===== config.mk =====
export PLATFORM = asap7
export DESIGN_NAME = alarm_time_setter
export DESIGN_NICKNAME = d
export VERILOG_FILES = /design/src/rtl/alarm_time_setter.sv
export SDC_FILE = /design/constraint.sdc
export NUM_CORES = 1
export LEC_CHECK = 0
export ABC_AREA = 1
export BUFFER_PORTS_ARGS = -buffer_cell BUFx2_ASAP7_75t_R
export CAP_MARGIN = 5
export CORE_UTILIZATION = 35
export CORNER = BC
export CTS_BUF_LIST = BUFx8_ASAP7_75t_R
export CTS_CLUSTER_SIZE = 14
export DETAILED_ROUTE_END_ITERATION = 10
export PLACE_DENSITY = 0.67
export SLEW_MARGIN = 20
export SYNTH_ARGS = -nofsm -noshare
export SYNTH_HDL_FRONTEND = slang
export SYNTH_SLANG_ARGS = --single-unit

===== constraint.sdc =====
# times in ps, capacitances in fF
create_clock -name clk -period 230 [get_ports clk]
set_clock_uncertainty 20 [all_clocks]
set_input_delay 11.5 -clock clk [delete_from_list [all_inputs] [get_ports clk]]
set_output_delay 11.5 -clock clk [all_outputs]
set_load 1 [all_outputs]

===== src/rtl/alarm_time_setter.sv =====
// alarm_time_setter: 24-hour clock with seconds prescaler and push-button BCD alarm editor.
//   Parameter TICK_DIV : clk cycles per one-second tick (2 .. 2^27-1).
//   Optional macro TIME_SET_EN : when defined, set_sel = 1 redirects edits to the current time.
//   Ports:
//     clk      - system clock, rising edge
//     resetn   - asynchronous active-low reset
//     set_mode - 1 = edits enabled, 0 = run only
//     push_u   - increment selected field (rising edge)
//     push_d   - decrement selected field (rising edge)
//     push_c   - toggle hour/minute field (rising edge, always active)
//     set_sel  - edit target: 0 = alarm, 1 = current time (TIME_SET_EN only)
//     current  - current time BCD {H10,H1,M10,M1}
//     alarm    - alarm time BCD {H10,H1,M10,M1}
//     sec      - current seconds, binary 0..59
//     field_hr - 1 = hour field selected, 0 = minute field
//     tick     - one-cycle pulse while the prescaler sits at its last count
module alarm_time_setter #(
    parameter int TICK_DIV = 100000000
) (
    input  logic        clk,
    input  logic        resetn,
    input  logic        set_mode,
    input  logic        push_u,
    input  logic        push_d,
    input  logic        push_c,
    input  logic        set_sel,
    output logic [15:0] current,
    output logic [15:0] alarm,
    output logic [5:0]  sec,
    output logic        field_hr,
    output logic        tick
);
    localparam logic [26:0] LAST = 27'(TICK_DIV - 1);

    logic [26:0] cnt;
    logic        prev_u, prev_d, prev_c;
    logic        up, dn, act, edit_cur, edit_alm;

    function automatic logic [7:0] min_step(input logic [7:0] m, input logic inc);
        if (inc)
            return (m[3:0] == 4'd9) ? ((m[7:4] == 4'd5) ? 8'h00 : {m[7:4] + 4'd1, 4'd0})
                                    : {m[7:4], m[3:0] + 4'd1};
        return (m[3:0] == 4'd0) ? ((m[7:4] == 4'd0) ? 8'h59 : {m[7:4] - 4'd1, 4'd9})
                                : {m[7:4], m[3:0] - 4'd1};
    endfunction

    function automatic logic [7:0] hr_step(input logic [7:0] h, input logic inc);
        if (inc)
            return (h == 8'h23) ? 8'h00
                 : (h[3:0] == 4'd9) ? {h[7:4] + 4'd1, 4'd0} : {h[7:4], h[3:0] + 4'd1};
        return (h == 8'h00) ? 8'h23
             : (h[3:0] == 4'd0) ? {h[7:4] - 4'd1, 4'd9} : {h[7:4], h[3:0] - 4'd1};
    endfunction

    // Field edits never carry between minutes and hours.
    function automatic logic [15:0] edit(input logic [15:0] t, input logic hr, input logic inc);
        return hr ? {hr_step(t[15:8], inc), t[7:0]} : {t[15:8], min_step(t[7:0], inc)};
    endfunction

    // Timekeeping advance of one minute, carrying into hours.
    function automatic logic [15:0] advance(input logic [15:0] t);
        return (t[7:0] == 8'h59) ? {hr_step(t[15:8], 1'b1), 8'h00} : {t[15:8], min_step(t[7:0], 1'b1)};
    endfunction

    assign up  = push_u & ~prev_u & set_mode;
    assign dn  = push_d & ~prev_d & set_mode;
    // Coincident up and down edges cancel.
    assign act = up ^ dn;
`ifdef TIME_SET_EN
    assign edit_cur = act & set_sel;
`else
    assign edit_cur = act & set_sel & 1'b0;
`endif
    assign edit_alm = act & ~edit_cur;

    always_ff @(posedge clk or negedge resetn) begin
        if (!resetn) begin
            cnt      <= '0;
            sec      <= '0;
            current  <= 16'h0000;
            alarm    <= 16'h0700;
            field_hr <= 1'b0;
            tick     <= 1'b0;
            prev_u   <= 1'b0;
            prev_d   <= 1'b0;
            prev_c   <= 1'b0;
        end else begin
            prev_u <= push_u;
            prev_d <= push_d;
            prev_c <= push_c;
            if (push_c && !prev_c)
                field_hr <= ~field_hr;
            if (edit_alm)
                alarm <= edit(alarm, field_hr, up);
            // A current-time edit restarts the second and wins over a coincident tick.
            if (edit_cur) begin
                current <= edit(current, field_hr, up);
                sec     <= '0;
                cnt     <= '0;
                tick    <= 1'b0;
            end else begin
                cnt  <= (cnt == LAST) ? '0 : cnt + 27'd1;
                tick <= (cnt == LAST - 27'd1);
                if (cnt == LAST) begin
                    sec <= (sec == 6'd59) ? 6'd0 : sec + 6'd1;
                    if (sec == 6'd59)
                        current <= advance(current);
                end
            end
        end
    end
endmodule


==> impl_results.md, run 1 <==
- Fin crit period: about 220 ps
- Clk buf depth: 2
- Status: complete, no violations
- Area of the multi-input gates: between 30 and 40 sq um
- Max cap viols: 0
- Gpl congestion: roughly 0.57
- Final Hold Viols: 0
- Design Power: approximately 0.0013 W
- Max-slew violations: 0
- CTS buffer count: 9
- Setup TNS Final: 0 ps
- Post-Synthesis Cells: 478
- R2r setup slk: 7 ps
- Antenna cells: 0
- Worst Path Max Fanout: 7
- Leak: roughly 46 nW
- CTS sink cnt: 70
- GR Util M2: 13.7%
- Commonest cells after routing, fill and taps aside: INVx1 (70), DFFASRHQNx1 (70), TIEHIx1 (70)
- M3 wire length: ~620 microns
- Largest net degree at the start of global routing: 27
- M4 routed WL: 90 microns
- Period utilisation layout: a little over nine tenths
- Relative slew slack: just under 70%
- Finished Layout Cells: roughly 770
- Post-Syn Area: 65.0 sq um
- Placed Cells: 730
- H-tree depth: 3
- Critical path class: reg -> reg
- Crit end category: flip-flop
- Final nets: a little under 700
- M3 usage: around an eighth
- Gr usage total: around 6.3%
- Gr ovfl total: 0
- CORE AREA: ~180 sq um
- Synth top area share: 40.8%
- Via density: 5.95
- Chip width: roughly 16 microns
- Seq. cell area: about 27 sq um
- Io pins: 47
- Slew @ Worst Pin: 97.6 ps
- Worst IR Drop VDD: 0.00417 V
- Crit. Startpoint: cnt[9]
- DRT iter0 DRCs: 101
- Remaining antenna violation count: 0
- P_int: between 0.0008 and 0.0009 W
- Share of layout cells above drive strength 1: 32.0%
- M4 Use GR: 2.22%
- Worst reg2reg path depth: 8
- Fmax: ~4.5 GHz
- Power per cell area: 15400 nW/um^2
- CTS Root Cell: BUFx8
- Via count: 4595
- Site Rows: 50
- Area contributors post-synth: DFFASRHQNx1 (41%), NAND2x1 (8.5%), NOR2x1 (8.3%)
- Syn avg cell area: 0.136 sq um
- DR DRC count: 0
- Drt first pass iters: 3
- Number of synthesized register bits: 70
- M2 wire length: approximately 460 microns
- Netlist cell types: 32
- Required time of the critical path: between 200 and 250 ps
- Die area: ~240 sq um
- Initial core utilization: a little over a third
- Largest area contributor in the netlist: DFFASRHQNx1
- Finish-stage setup viols: 0
- Reg-to-reg startpoint: cnt[9]
- Grt peak-use layer: M2
- Die height: approximately 16 microns
- Synth warnings: 1
- Seq pwr share: about a third
- Vias in the first global route: roughly 4500
- Routed len/inst: ~1.5 microns
- Design area: slightly above 80 sq um
- RSZ-0062 raised after global routing: true
- Fillers: slightly above 900
- Combinational fraction of design power: approximately two fifths
- WL final: roughly 1200 microns
- Area post-placement: between 70 and 80 sq um
- WP data arrival: approximately 230 ps
- CTS tree: built
- Clock slew at reported path FFs: 12 ps
- First-pass GRT wire length: approximately 2000 microns
- Sequential share of the synthesized area: roughly two fifths
- Worst Setup Start Kind: flip-flop
- I/O Buffers: between 40 and 50
- Hpwl dp: 899 microns
- Worst hold path type: in -> async
- Switching power: approximately 0.00046 W
- Hold Worst Slack: 0.667 ps
- Clock share of power: between 20 and 30%
- Worst-Skew Late Latency: slightly above 40 ps
- Area growth syn-to-layout: 26.6%
- FF-to-FF End: current[0]
- Switch share: a little over a third
## Yosys cell counts, drive strengths merged
master,number
OR4,8
OAI21,23
AND2,19
OR5,1
NOR3,6
OAI22,2
DFFASRHQN,70
AOI21,8
OR2,5
OA21,13
OR3,2
XNOR2,1
XOR2,31
BUF,3
AOI22,2
NAND3,8
TIEHI,1
AND3,31
AO21,28
INV,73
AND4,11
NOR2,67
NAND2,65
## metrics by stage
step	worst slack, ps	util, %
after detailed placement	2.90	42.6
after global routing	-1.31	45.0
after global placement	6.57	42.6
final	6.93	45.0
after floorplan	-1.54	-
after CTS	1.60	44.5
## sequential cells by signal, summed over array words and instances (netlist names), 6 cells and up
register / flops
alarm: 16
cnt: 27
current: 16
sec: 6
## what timing repair did
item                                    CTS  global route
hold buffers                             20             0
resized for setup                         0             7
hold endpoints to repair                 33             0
endpoints found under the setup margin    0            15
setup buffers                             0             6
## how the worst max path moves through the flow
stage | end | slack [ps] | cells after the start
4_1_cts | cnt[23] | 2 | 9
3_5_place_dp | cnt[23] | 3 | 9
5_1_grt | cnt[23] | -1 | 9
2_1_floorplan | current[4] | -2 | 9
3_3_place_gp | cnt[23] | 7 | 9
6_report | current[0] | 7 | 8
## worst max-delay path, stage by stage, from the launching register on
cell	delay, ps
DFFASRHQNx1	47
NAND2x1	16
NOR2x1	16
NAND2x1	12
NOR2x1	14
NAND3x2	23
NOR2x2	15
BUFx6f	19
XOR2x2	24
## power groups by stage
stage,logic (W),clock network [W],registers [W]
3_5_place_dp,0.000481,0,0.000419
5_1_grt,0.000513,0.000389,0.000416
4_1_cts,0.000491,0.000374,0.000412
3_3_place_gp,0.000475,0,0.000419
2_1_floorplan,0.000379,0,0.000416
6_report,0.000489,0.000367,0.000412
## metal layers
metal,vias to the layer above,part of all wire (%)
M7,-,0
M6,0,0
M5,0,1.9
M4,32,7.5
M3,174,52
M2,2557,38
M1,1832,-
## cell families after synthesis
logic type	Yosys count	share of synthesized area [%]
simple gates	223	33.4
compound gates	76	12.3
buf+inv	76	5.58
flops	70	40.8
xor+xnor	32	7.89
other cells	1	0.0673
## cell type report
class,instances,share of cell area (%)
clock buffer,10,2.13
clock inverter,6,0.337
inverter,73,4.07
multi-input combinational,331,42.8
sequential,70,32.2
tap,100,3.54
tie,70,3.72
timing repair buffer,112,11.2
(Power assumes the default switching activity.)
==> run 2: changes to the inputs <==
CORE_UTILIZATION = 56   (was 35)
PLACE_DENSITY = 0.92   (was 0.67)
==> impl_results.md, run 2 (same netlist as run 1, synthesis figures left out) <==
- Status: complete, no violations
- Crit. Startpoint: cnt[17]
- Die area: 163 sq um (-33%)
- Relative slew slack: 70.1% (+0.59 points)
- Clock slew at reported path FFs: 12 ps (about the same)
- WP data arrival: 232 ps (+2 ps)
- Clk buf depth: 2 (unchanged)
- Drt first pass iters: 4 (+1)
- CTS Root Cell: BUFx8
- Fin crit period: 226 ps (+3.04 ps)
- Crit path cell chain: BUFx3 -> NAND2x1 -> NOR2x1 -> AND3x1 -> NAND2x1 -> NOR2x1 -> BUFx3 -> AO21x1 -> NOR2x1
- Post-layout util: 72.1% (+27 points)
- Largest net degree at the start of global routing: 31 (+15%)
- Routed len/inst: 1.62 microns (+4.5%)
- Fmax: 4.42 GHz (-1.3%)
- Biggest register: cnt
- Share of layout cells above drive strength 1: 32.7% (+0.70 points)
- Worst IR Drop VDD: 0.0124 V (+200%)
- Vias in the first global route: 4476 (-0.69%)
- Gr usage total: 8.94% (+2.7 points)
- Remaining antenna violation count: 0 (unchanged)
- Worst slack at placement: 2.42 ps (-0.489 ps)
- Reg-to-reg startpoint: cnt[17]
- CTS tree: built
- Chip width: 12.8 microns (-18%)
- Worst-Skew Late Latency: 41 ps (about the same)
- Power per cell area: 15500 nW/um^2 (+0.79%)
- Gpl congestion: 0.602 (+4.9%)
- Area growth syn-to-layout: 25.5%
- Leak: 46.0 nW (-0.79%)
- I/O Buffers: 45 (unchanged)
- Fillers: 510 (-44%)
- Worst Setup Start Kind: flip-flop
- CTS buffer count: 9 (unchanged)
- Max incr delay on CP: 47 ps (about the same)
- Placed Cells: 702 (-3.8%)
- FF-to-FF End: cnt[24]
- WL final: 1220 microns (+1.7%)
- Slowest cell on the critical path: DFFASRHQNx1
- Commonest cells after routing, fill and taps aside: DFFASRHQNx1 (70), TIEHIx1 (70), INVx1 (67)
- Site Rows: 39 (-22%)
- Critical path class: reg -> reg
- Worst hold path type: in -> async
- DR DRC count: 0 (unchanged)
- DRT iter0 DRCs: 95 (-5.9%)
- Final Hold Viols: 0 (unchanged)
- R2r setup slk: 4 ps (-3 ps)
- Final WS setup: 3.89 ps (-3.04 ps)
- CORE AREA: 113 sq um (-38%)
- Finish-stage setup viols: 0 (unchanged)
- Hpwl dp: 878 microns (-2.3%)
- Biggest regs: cnt: 27 flops, alarm: 16 flops, current: 16 flops
- M3 wire length: 651 microns (+4.7%)
- Slew @ Worst Pin: 95.7 ps (-1.87 ps)
- Period utilisation layout: 98.3% (+1.3 points)
- Worst Path Max Fanout: 7 (unchanged)
- Area post-placement: 76.5 sq um (-1.8%)
- Via count: 4761 (+3.6%)
- Final nets: 675 (+0.15%)
- H-tree depth: 3 (unchanged)
- First-pass GRT wire length: 1940 microns (-3.2%)
- Top cell by count, worst path: NOR2x1
- Max cap viols: 0 (unchanged)
- End point of the critical path: cnt[24]
- Required time of the critical path: 236 ps (about the same)
- CTS sink cnt: 70 (unchanged)
- Initial core utilization: 57.5% (+22 points)
- M2 wire length: 399 microns (-13%)
- Antenna cells: 0 (unchanged)
- Max-slew violations: 0 (unchanged)
- Die height: 12.8 microns (-18%)
- Worst reg2reg path depth: 9 (+1)
- Gr ovfl total: 0 (unchanged)
- Design area: 81.6 sq um (-0.85%)
- Finished Layout Cells: 751 (-2.7%)
- Via density: 6.34 (+6.5%)
- Crit end category: flip-flop
- RSZ-0062 raised after global routing: true
- Io pins: 47 (unchanged)
- M4 routed WL: 122 microns (+36%)
- Max reg flops: 27 (unchanged)
==> run 2: cell count changes in the layout (fill, tap and decap cells not counted), moves of 2 or more <==
cell    change
BUFx6f      -5
INVx3       +3
BUFx3       +4
BUFx4f      +2
INVx1       -3
==> run 2: area by class of cell <==
class | count | area, sq um | area share, %
flip-flops and latches | 70 | 26.5 | 32.5
inverters | 73 | 3.37 | 4.13
tie cells | 70 | 3.06 | 3.75
well taps | 78 | 2.27 | 2.79
repair buffers | 113 | 9.05 | 11.1
multi-input cells | 331 | 35.2 | 43.2
clock inverters | 6 | 0.350 | 0.429
clock buffers | 10 | 1.75 | 2.14
==> run 2: power breakdown <==
part	leakage, nW	switching [W]	internal, W
sequential	7.30	0.0000594	0.000357
clock	1.72	0.000167	0.000205
combinational	37.0	0.000239	0.000241
total	46.0	0.000466	0.000802
==> run 2: worst min-delay path by stage <==
stage / start / to / slack, ps / cells past startpoint
global placement: push_d / prev_d / -6 / 1
global route: resetn / cnt[6] / 4 / 5
detailed placement: push_d / prev_d / -6 / 1
CTS: resetn / cnt[7] / 1 / 5
finish: resetn / cnt[7] / 2 / 5
floorplan: resetn / alarm[10] / -34 / 0
==> run 2: critical path, delay by kind of cell (launching register included) <==
| family | cells | cell delay [ps] |
|---|---|---|
| compound gates | 1 | 20 |
| buf+inv | 2 | 44 |
| flops | 1 | 46 |
| simple gates | 6 | 78 |
==> run 2: per-layer routing <==
metal	part of all wire (%)	track usage (%)
M7	0	0
M6	0	0
M5	3.5	2.58
M4	10	2.96
M3	54	19.3
M2	33	18.8
==> run 2: timing repair <==
item	4_1_cts	5_1_grt
setup buffers	0	13
resized for setup	0	8
endpoints found under the hold margin	35	0
hold buffers	20	0
pin swaps	1	15
endpoints found under the setup margin	2	17
==> run 2: stage by stage <==
stage | hold slack, ps | power (W) | TNS [ps]
3_5_place_dp | -5.98 | 0.000892 | 0
5_1_grt | 3.65 | 0.00131 | -35.4
2_1_floorplan | -34.3 | 0.000795 | -8.24
6_report | 2.47 | 0.00127 | 0
3_3_place_gp | -6.37 | 0.000882 | 0
4_1_cts | 1.36 | 0.00127 | 0
==> run 3: changes to the inputs <==
PLACE_DENSITY = 0.83   (was 0.92)
==> impl_results.md, run 3 (same netlist as run 1, synthesis figures left out) <==
- M4 routed WL: 92 microns (-25%)
- Drt first pass iters: 3 (-1)
- Critical path class: reg -> reg
- Final nets: 669 (-0.89%)
- Worst slack at placement: -0.646 ps (-3.06 ps)
- Worst reg2reg path depth: 9 (unchanged)
- First-pass GRT wire length: 1910 microns (-2.0%)
- Die area: 163 sq um (unchanged)
- Period utilisation layout: 97.4% (-0.95 points)
- Hpwl dp: 840 microns (-4.3%)
- Biggest regs: cnt: 27 flops, alarm: 16 flops, current: 16 flops
- Max cap viols: 0 (unchanged)
- CTS buffer count: 9 (unchanged)
- Final Hold Viols: 0 (unchanged)
- Worst IR Drop VDD: 0.00976 V (-21%)
- Power per cell area: 15300 nW/um^2 (-1.3%)
- CTS sink cnt: 70 (unchanged)
- Max-slew violations: 0 (unchanged)
- WP data arrival: 230 ps (-2 ps)
- Required time of the critical path: 236 ps (about the same)
- Worst hold path type: in -> async
- Initial core utilization: 57.5% (unchanged)
- Worst Path Max Fanout: 5 (-2)
- Slew @ Worst Pin: 110 ps (+13.9 ps)
- Remaining antenna violation count: 0 (unchanged)
- DRT iter0 DRCs: 71 (-25%)
- WL final: 1130 microns (-7.3%)
- Gpl congestion: 0.575 (-4.6%)
- Gr usage total: 8.68% (-0.26 points)
- Io pins: 47 (unchanged)
- Site Rows: 39 (unchanged)
- Relative slew slack: 65.8% (-4.3 points)
- Biggest register: cnt
- M3 wire length: 588 microns (-9.7%)
- Largest net degree at the start of global routing: 38 (+23%)
- Fmax: 4.47 GHz (+0.97%)
- Clk buf depth: 2 (unchanged)
- Commonest cells after routing, fill and taps aside: DFFASRHQNx1 (70), TIEHIx1 (70), INVx1 (67)
- Worst-Skew Late Latency: 41 ps (about the same)
- FF-to-FF End: current[1]
- H-tree depth: 3 (unchanged)
- Fin crit period: 224 ps (-2.17 ps)
- Crit end category: flip-flop
- DR DRC count: 0 (unchanged)
- Gr ovfl total: 0 (unchanged)
- CTS Root Cell: BUFx8
- Reg-to-reg startpoint: cnt[20]
- Final WS setup: 6.06 ps (+2.17 ps)
- Finish-stage setup viols: 0 (unchanged)
- Leak: 45.8 nW (-0.54%)
- Worst Setup Start Kind: flip-flop
- Design area: 81.2 sq um (-0.52%)
- R2r setup slk: 6 ps (+2 ps)
- Die height: 12.8 microns (unchanged)
- Max reg flops: 27 (unchanged)
- Vias in the first global route: 4389 (-1.9%)
- M2 wire length: 415 microns (+4.0%)
- Routed len/inst: 1.51 microns (-6.6%)
- Clock slew at reported path FFs: 13 ps (about the same)
- I/O Buffers: 45 (unchanged)
- CTS tree: built
- Area post-placement: 76.7 sq um (+0.23%)
- Share of layout cells above drive strength 1: 32.1% (-0.61 points)
- Area growth syn-to-layout: 24.9%
- Chip width: 12.8 microns (unchanged)
- CORE AREA: 113 sq um (unchanged)
- Post-layout util: 71.8% (-0.37 points)
- Antenna cells: 0 (unchanged)
- Status: complete, no violations
- Via count: 4613 (-3.1%)
- Via density: 6.19 (-2.3%)
-- run 3: changes by cell type in the layout (fill, tap and decap cells not counted), moves of 2 or more --
cell,delta
BUFx3,-7
INVx3,-2
BUFx4f,-2
BUFx6f,+4
INVx2,+3
-- run 3: worst max path at each step --
stage / from / to / slack [ps] / cells after the start
floorplan: cnt[8] / current[4] / -2 / 9
global placement: cnt[5] / cnt[23] / 4 / 9
detailed placement: cnt[3] / cnt[23] / -0.6 / 9
CTS: cnt[5] / cnt[21] / -0.1 / 8
global route: cnt[20] / current[5] / -0.9 / 9
finish: cnt[20] / current[1] / 6 / 9
-- run 3: stage by stage --
step           instances  setup TNS, ps  power, W  hold slack (ps)
2_1_floorplan        547          -8.24  0.000795            -34.3
6_report             745              0   0.00124             1.47
5_1_grt              745          -1.86   0.00129             2.18
3_5_place_dp         702         -0.646  0.000891            -5.97
3_3_place_gp         702              0  0.000883            -6.38
4_1_cts              737         -0.119   0.00125             1.88
-- run 3: timing repair --
item | in CTS | in global routing
resized for setup | 1 | 5
setup buffers | 0 | 8
hold buffers | 19 | 0
setup endpoints to repair | 2 | 18
pin swaps | 0 | 18
hold endpoints to repair | 74 | 0
-- run 3: layout make-up --
| type | count | area (sq um) |
|---|---|---|
| Fill cell | 555 | 32.0 |
| Timing Repair Buffer | 107 | 8.72 |
| Tie cell | 70 | 3.06 |
| Multi-Input combinational cell | 331 | 35.3 |
| Clock buffer | 9 | 1.57 |
| Tap cell | 78 | 2.27 |
| Clock inverter | 7 | 0.394 |
| Inverter | 73 | 3.35 |
| Sequential cell | 70 | 26.5 |
-- run 3: critical path, stage by stage (launching register included) --
cell and delay (ps):
DFFASRHQNx1 53, NOR2x2 12, AND2x4 20, INVx1 9
NOR2x1 13, NAND3x2 23, NOR2x2 15, BUFx3 21
NOR2x1 8, AO21x1 12
-- run 3: where the power goes --
group	switching (W)	leakage, nW	internal (W)
clock network	0.000166	1.58	0.000186
registers	0.0000584	7.30	0.000357
logic	0.000238	36.9	0.000239
-- run 3: per-layer routing --
layer	GRT usage, %	up-vias	share of wire [%]
M6	0	0	0
M3	18.1	226	52
M4	1.87	29	8.2
M2	19.6	2536	37
M1	-	1822	-
M7	0	-	0
M5	2.98	0	2.7
